$ cat src/rtl/snap_rd_unloader.sv
// -----------------------------------------------------------------------------
// snap_rd_unloader
//
// Purpose:
//   Read-side counterpart of the write-side hold latches. A one-cycle strobe
//   (snap) captures a wide status/counter word into a shadow register in one
//   clock. The host then reads that shadow out as WW-bit words, least
//   significant word first. Each host read strobe (rd) advances to the next
//   word. Because the host only ever sees the frozen shadow, a value that
//   spans several words cannot be torn by a datapath update that lands
//   between two host reads.
//
// Parameters:
//   DW  snapshot width in bits. When DW is not a multiple of WW, the top word
//       is zero-padded.
//   WW  host read word width in bits.
//   NW  derived word count, (DW+WW-1)/WW. Always at least 1.
//
// Ports:
//   clk       in   1   system clock; all state changes on posedge
//   rst_n     in   1   asynchronous active-low reset
//   snap      in   1   one-cycle capture strobe; accepted only while idle
//   din       in   DW  live value, sampled only on an accepted snap
//   rd        in   1   host read strobe; consumes the current word
//   dout      out  WW  current snapshot word (registered)
//   dout_vld  out  1   a snapshot word is presented on dout
//   last      out  1   the word on dout is the final word of the snapshot
//   busy      out  1   an unload is in progress
//   ovfl      out  1   sticky snapshot-overrun flag
//
// Configuration:
//   SNAP_RD_OVERRUN_EN  When defined, ovfl is set by any snap that arrives
//                       during an unload. It is cleared by the next accepted
//                       snap. When undefined, ovfl is tied to 0. The rejection
//                       of such snaps is the same in both builds.
// -----------------------------------------------------------------------------
module snap_rd_unloader #(
   parameter int DW = 48,
   parameter int WW = 16
) (
   input  logic          clk,
   input  logic          rst_n,
   input  logic          snap,
   input  logic [DW-1:0] din,
   input  logic          rd,
   output logic [WW-1:0] dout,
   output logic          dout_vld,
   output logic          last,
   output logic          busy,
   output logic          ovfl
);

   localparam int NW = (DW + WW - 1) / WW;
   localparam int IW = (NW > 1) ? $clog2(NW) : 1;
   localparam int SW = NW * WW;

   localparam logic [IW-1:0] LAST_IDX = IW'(NW - 1);

   localparam logic [0:0] IDLE = 1'b0;
   localparam logic [0:0] SEND = 1'b1;

   logic [0:0]    state_q,  state_d;
   logic [SW-1:0] shadow_q, shadow_d;
   logic [IW-1:0] idx_q,    idx_d;
   logic [WW-1:0] dout_q,   dout_d;
   logic          vld_q,    vld_d;

   logic [SW-1:0] din_pad;
   logic [IW-1:0] idx_nxt;
   logic [WW-1:0] next_word;

   // Zero-extend din to a whole number of words so the top word's pad bits
   // are deterministic.
   always_comb begin
      // NOTE: every signal written in a combinational block gets a default
      // first, so no path through the block can leave it unassigned and
      // infer a latch.
      din_pad          = '0;
      din_pad[DW-1:0]  = din;
   end

   // The next word is selected from the frozen shadow with a plain
   // compare-mux. This keeps the select in range even when NW==1, where the
   // SEND advance path can never be taken.
   always_comb begin
      idx_nxt   = IW'(idx_q + 1'b1);
      next_word = '0;
      for (int w = 0; w < NW; w++) begin
         if (idx_nxt == IW'(w)) begin
            next_word = shadow_q[w*WW +: WW];
         end
      end
   end

   always_comb begin
      state_d  = state_q;
      shadow_d = shadow_q;
      idx_d    = idx_q;
      dout_d   = dout_q;
      vld_d    = vld_q;

      case (state_q)
         IDLE: begin
            // rd is ignored here. A snap loads the shadow and presents
            // word 0 on the following cycle.
            if (snap) begin
               shadow_d = din_pad;
               idx_d    = '0;
               dout_d   = din_pad[WW-1:0];
               vld_d    = 1'b1;
               state_d  = SEND;
            end
         end

         SEND: begin
            // A snap here is rejected. The shadow being unloaded is never
            // touched.
            if (rd) begin
               if (idx_q == LAST_IDX) begin
                  state_d = IDLE;
                  idx_d   = '0;
                  dout_d  = '0;
                  vld_d   = 1'b0;
               end else begin
                  idx_d   = idx_nxt;
                  dout_d  = next_word;
               end
            end
         end

         default: begin
            state_d = IDLE;
            idx_d   = '0;
            dout_d  = '0;
            vld_d   = 1'b0;
         end
      endcase
   end

   // NOTE: sequential state is updated with non-blocking assignments. Every
   // register then samples values from before the edge, whatever order the
   // blocks are evaluated in.
   always_ff @(posedge clk or negedge rst_n) begin
      if (!rst_n) begin
         state_q <= IDLE;
         idx_q   <= '0;
         dout_q  <= '0;
         vld_q   <= 1'b0;
      end else begin
         state_q <= state_d;
         idx_q   <= idx_d;
         dout_q  <= dout_d;
         vld_q   <= vld_d;
      end
   end

   // NOTE: the shadow is a wide storage register, but it is still cleared on
   // reset. A reset mid-unload must leave no trace of the abandoned snapshot.
   always_ff @(posedge clk or negedge rst_n) begin
      if (!rst_n) begin
         shadow_q <= '0;
      end else begin
         shadow_q <= shadow_d;
      end
   end

`ifdef SNAP_RD_OVERRUN_EN
   logic ovfl_q, ovfl_d;

   // Set by a snap that arrives while unloading. Cleared only by the next
   // accepted snap. The two conditions depend on the state, so they can
   // never coincide.
   always_comb begin
      ovfl_d = ovfl_q;
      if (snap) begin
         if (state_q == SEND) begin
            ovfl_d = 1'b1;
         end else begin
            ovfl_d = 1'b0;
         end
      end
   end

   always_ff @(posedge clk or negedge rst_n) begin
      if (!rst_n) begin
         ovfl_q <= 1'b0;
      end else begin
         ovfl_q <= ovfl_d;
      end
   end

   assign ovfl = ovfl_q;
`else
   assign ovfl = 1'b0;
`endif

   assign dout     = dout_q;
   assign dout_vld = vld_q;
   assign last     = vld_q && (idx_q == LAST_IDX);
   assign busy     = (state_q == SEND);

endmodule

$ cat config.mk
export PLATFORM = ihp-sg13g2
export DESIGN_NAME = snap_rd_unloader
export DESIGN_NICKNAME = d
export VERILOG_FILES = /design/src/rtl/snap_rd_unloader.sv
export SDC_FILE = /design/constraint.sdc
export NUM_CORES = 1
export LEC_CHECK = 0
export BUFFER_PORTS_ARGS = -buffer_cell sg13g2_buf_1
export CAP_MARGIN = 0
export CORE_ASPECT_RATIO = 0.75
export CORE_MARGIN = 20
export CORE_UTILIZATION = 55
export CTS_CLUSTER_DIAMETER = 200
export DETAILED_ROUTE_END_ITERATION = 8
export PLACE_DENSITY_LB_ADDON = 0.15
export SLEW_MARGIN = 20
export SYNTH_ARGS = -nofsm -noshare
export SYNTH_HDL_FRONTEND = slang
export SYNTH_SLANG_ARGS = --single-unit
export TNS_END_PERCENT = 10
$ cat constraint.sdc
create_clock -name clk -period 1 [get_ports clk]
set_input_delay 0.05 -clock clk [delete_from_list [all_inputs] [get_ports clk]]
set_output_delay 0.05 -clock clk [all_outputs]
set_load 0.02 [all_outputs]
After elaboration in Yosys (flattened, before gate mapping):

Cells that the tools add are included.

* reduce and logical (&&, ||, !) cells: 5
* add/sub/neg operators: 1
* multiplexer cells: 19
* bitwise operators: 1
* equal/unequal tests: 6

Operators with widths (number)
* 2-to-1 mux 16 bit: 6
* case mux 16 bit (2 select lines): 1
* 2-to-1 mux 1 bit: 6
* 2-to-1 mux 2 bit: 3
* equality test 2 bit (second input constant): 2
* != test 2 bit (second input constant): 2
* case mux 1 bit (2 select lines): 2
* case mux 2 bit (2 select lines): 1
* AND reduction 2 bit: 2
* AND reduction 3 bit: 1
* adder 2 x 1 -> 2 bit (second input constant): 1
* equality test 2 x 1 -> 1 bit (second input constant): 1
* logical NOT 2 bit: 1
* != test 2 x 1 -> 1 bit (second input constant): 1
* logical AND 1 bit: 1
* NOT 1 bit: 1

* bits in registers: 68
* output and inout port bits: 20
* input port bits: 52
* word-level logic and storage cells: 37

Longest topological paths before layout:

* depth in word-level cells: 8
* mapped depth: 6
* mapped depth without buffers: 3

Worst setup path before layout:

No wires, ideal clock.

* path type: flip-flop to flip-flop
* start point: register idx_q[0]
* end point: register dout_q[4], in the netlist dout[4]
* setup slack: 0.160 ns
* buffers on the path: 2
* cell stages (with the launch flop): 6
* required time: 0.875 ns
* period minus slack after synthesis: 0.840 ns
* data arrival time: 0.716 ns
* setup time: 0.125 ns
* cell sequence: dfrbpq_1 -> buf_8 -> buf_4 -> mux2_1 -> a221oi_1 -> o21ai_1

* longest elaborated chain between the ends: 8
* elaborated cells on any way between the ends: 11
* classes of those cells: add/sub (1); eq/ne (3); mux (6); reduce/logical (1)

Ends and longest elaborated chain
* start: declaration: line 64 `logic [IW-1:0] idx_q, idx_d;`
* start signal: assignment: line 151 `idx_q <= idx_d;`
* adder 2 x 1 -> 2 bit: line 86 `idx_nxt = IW'(idx_q + 1'b1);`
* logical NOT 2 bit: line 89 `if (idx_nxt == IW'(w)) begin`
* 2-to-1 mux 16 bit (3 in series): line 89
* 2-to-1 mux 16 bit (*): line 119 `if (idx_q == LAST_IDX) begin`
* 2-to-1 mux 16 bit (*): line 118 `if (rd) begin`
* case mux 16 bit (2 select lines) (*): line 102 `case (state_q)`
* end signal: assignment: line 152 `dout_q <= dout_d;`
* end: declaration: line 65 `logic [WW-1:0] dout_q, dout_d;`

Mark *: on every way between the ends. The rest lies on a longest branch, timed or not. The select of a mux whose other input is x is not followed.
A chain may end at the register's enable or synchronous reset.

Final worst setup path:

* start point: register idx_q[0]
* end point: output port last

* longest elaborated chain between the ends: 2

Ends and longest elaborated chain
* equality test 2 bit: line 199 `assign last = vld_q && (idx_q == LAST_IDX);`
* logical AND 1 bit: line 199
* end: declaration: line 48 `output logic last,`

No other way between the ends.

==> results.cfg <==
[min_path]
min_path_cells = 3
min_from = snap
min_path_type = input pin to register
whs_endpoint = shadow_q[0]

[synthesis]
synth.top_cell.area_share_pct = 56.3
seq_area_frac_synth_pct = 56.3
synth_compound_area_share_pct = 9.91
yosysTopAreaCell = dfrbpq_1
syn_area_um2 = 5910
synth.distinct_cells = 23
synth_common_cells = mux2_1 (75), dfrbpq_1 (68), o21ai_1 (29), a221oi_1 (16), nand2_1 (13)
synth-xor-area-share_pct = 0
synth-main-ff-cell = dfrbpq_1
synth.most_common_cell = mux2_1
yosys_warnings = 1
muxShareOfSynthArea_pct = 23.0
ys_top_cells_by_area = dfrbpq_1 (56%), mux2_1 (23%), o21ai_1 (4.4%), buf_8 (4.0%), a221oi_1 (3.9%)
synth.net_count = 305
avgSynthCellArea_um2 = 23.4
syn_inst = 253
synth_comb_area_leader = multiplexers
yosys.area_share.simple_pct = 4.30
postSynthRegisterBits = 68

[detailed_routing]
avgViaCountPerCell = 6.09
dr.pass1.iters = 4
vias = 2587
drc = 0
initialDrtViolationCount = 181
avgRoutedWirePerCell_um = 28.8
finalWirelength_um = 12200
antenna_left = 0

[power]
p_sw_share_pct = 24.2
power_density_nw_per_um2 = 1450
power_leakage_nw = 231
clkPwrFrac_pct = 17.6
seqPwrFrac_pct = 53.7
combPwrFrac_pct = 28.7
power.internal_mw = 8.66
p_sw_mw = 2.76
vdd_drop_max_uv = 14700

[placed_design]
dpl_worst_slack_ps = 75.6
place_congestion = 0.508
port-buffer-count = 70
dp_hpwl_um = 8800

[grt]
grt_max_degree = 17
antenna_found_initial = 0
overflow = 0
use_metal4_pct = 0.0433
grt_pass1_wl_um = 19400
top_usage_layer = Metal2
globalRoutemetal2Util_pct = 22.3
grt_pass1_vias = 2764
track_usage_pct = 8.25
gr-usage-metal3_pct = 11.9

[flow_run]
drv_cap = 0

[sta]
setup_viol = 0
slew_headroom_pct = 90.4
holdWs_ps = 65.1
fmax_mhz = 1030
min_period_ps = 974
clock_skew_ps = 3.48
fin_crit_sh_pct = 97.4
hold_violations = 0
rsz0062_at_grt = yes
worst_slew_pin_slew_ps = 242
fin_ws_ps = 25.5
slew_violations = 0
drv_fanout = 1

[critical_path]
cp-start-kind = register
critPathRequiredTime_ps = 950
criticalPathCategory = register to output pin
reg2regPathDepth = 5
timing.rr.end = dout[10]
ff2ff_setup_slack_ps = 80
crit_fanout = 8
cp.arrival_ps = 920
r2r-start = idx_q[1]
critPathCaptureType = output pin

[final_layout]
diodes = 0
fin_util_pct = 75.8
synthToLayoutAreaGrowth_pct = 33.2
nNetsFinal = 467
layout-drive-gt1-share_pct = 11.3

[clocking]
clock_latency_ps = 340
clock_sinks = 68
clk_path_buf_depth = 2
h-tree-depth = 4
cts_tree = built
clk_pin_slew_ps = 30
cts_buffers = 17
root_buffer = buf_4

[floorplanning]
core-area_um2 = 10400
io_pins = 72
taps = 0
start_util_pct = 56.9
die_h_um = 130
dieArea_um2 = 20700
num_rows = 23
die_w_um = 160

[outcome]
violations = max-fanout violations
status = finished, violations left
[per-layer routing]
layer	vias to the layer above	wire length (um)	part of all wire (%)
Metal2	1198	6840	56
Metal5	-	0	0
Metal3	67	5060	41
Metal4	0	346	2.8
Metal1	1322	-	-
[how the worst max path moves through the flow]
stage              from       end  slack, ps  depth (start not counted)
2_1_floorplan  idx_q[0]   dout[4]        160                          5
3_3_place_gp   idx_q[1]  dout[12]        110                          4
3_5_place_dp   idx_q[0]   dout[2]         80                          4
4_1_cts        idx_q[0]      last         10                          4
5_1_grt        idx_q[0]      last        -30                          4
6_report       idx_q[0]      last         30                          4
[area by class of cell]
cell class              instances  area [um2]
fillers                       410        2510
tie cells                       1        7.26
repair buffers                164        1830
inverters                       5        34.5
flip-flops and latches         68        3330
clock inverters                12        65.3
clock buffers                  17         392
multi-input cells             158        2210
[layout by cell type, fill, tap and decap left out]
master and n:
a21o_1 2, a21oi_1 6, a221oi_1 16, a22oi_1 1
and2_1 2, buf_1 91, buf_2 12, buf_4 3
buf_8 26, dfrbpq_1 66, dfrbpq_2 2, dlygate4sd3_1 49
inv_1 15, inv_2 1, inv_4 1, mux2_1 75
nand2_1 13, nand2b_2 1, nand3_1 6, nand3b_1 2
nor2_1 1, nor2b_1 1, nor2b_2 1, nor3_1 1
nor3_2 1, o21ai_1 29, tielo 1
[metrics by stage]
| step | cell area [um2] | cells | TNS, ps | power, mW |
|---|---|---|---|---|
| global route | 7880 | 425 | -30.2 | 11.9 |
| floorplan | 5910 | 253 | 0 | 8.31 |
| CTS | 7810 | 423 | 0 | 11.4 |
| finish | 7880 | 425 | 0 | 11.4 |
| global placement | 6540 | 345 | 0 | 9.08 |
| detailed placement | 6540 | 345 | 0 | 9.19 |
[timing repair]
action / CTS / global route
endpoints found under the setup margin: 1 / 12
setup buffers: 1 / 1
endpoints found under the hold margin: 58 / 1
hold buffers: 48 / 1
gates resized for setup: 6 / 8
pin swaps: 1 / 1
[power by group through the flow]
stage,Combinational (mW),Clock (mW),Sequential (mW)
6_report,3.27,2.01,6.14
5_1_grt,3.53,2.16,6.24
4_1_cts,3.19,2.04,6.14
3_5_place_dp,3.03,0,6.16
3_3_place_gp,2.94,0,6.14
2_1_floorplan,2.17,0,6.14
[registers in the layout, indices dropped and copies added, names as in the netlist]
signal    flops
idx_q         2
shadow_q     48
dout_vld      1
busy          1
dout         16
[worst max-delay path, cell delays in order, from the launching register on]
cell and delay, ps:
dfrbpq_2 190, buf_8 100, buf_8 80, nor3_2 100, buf_2 120
[cells by family (layout without fill, tap and decap cells)]
| group | Yosys count | after routing |
|---|---|---|
| flops | 68 | 68 |
| other cells | 1 | 1 |
| compound gates | 54 | 54 |
| mux | 75 | 75 |
| simple gates | 29 | 29 |
| buf+inv | 26 | 198 |
Power figures use the tool's default switching activity.
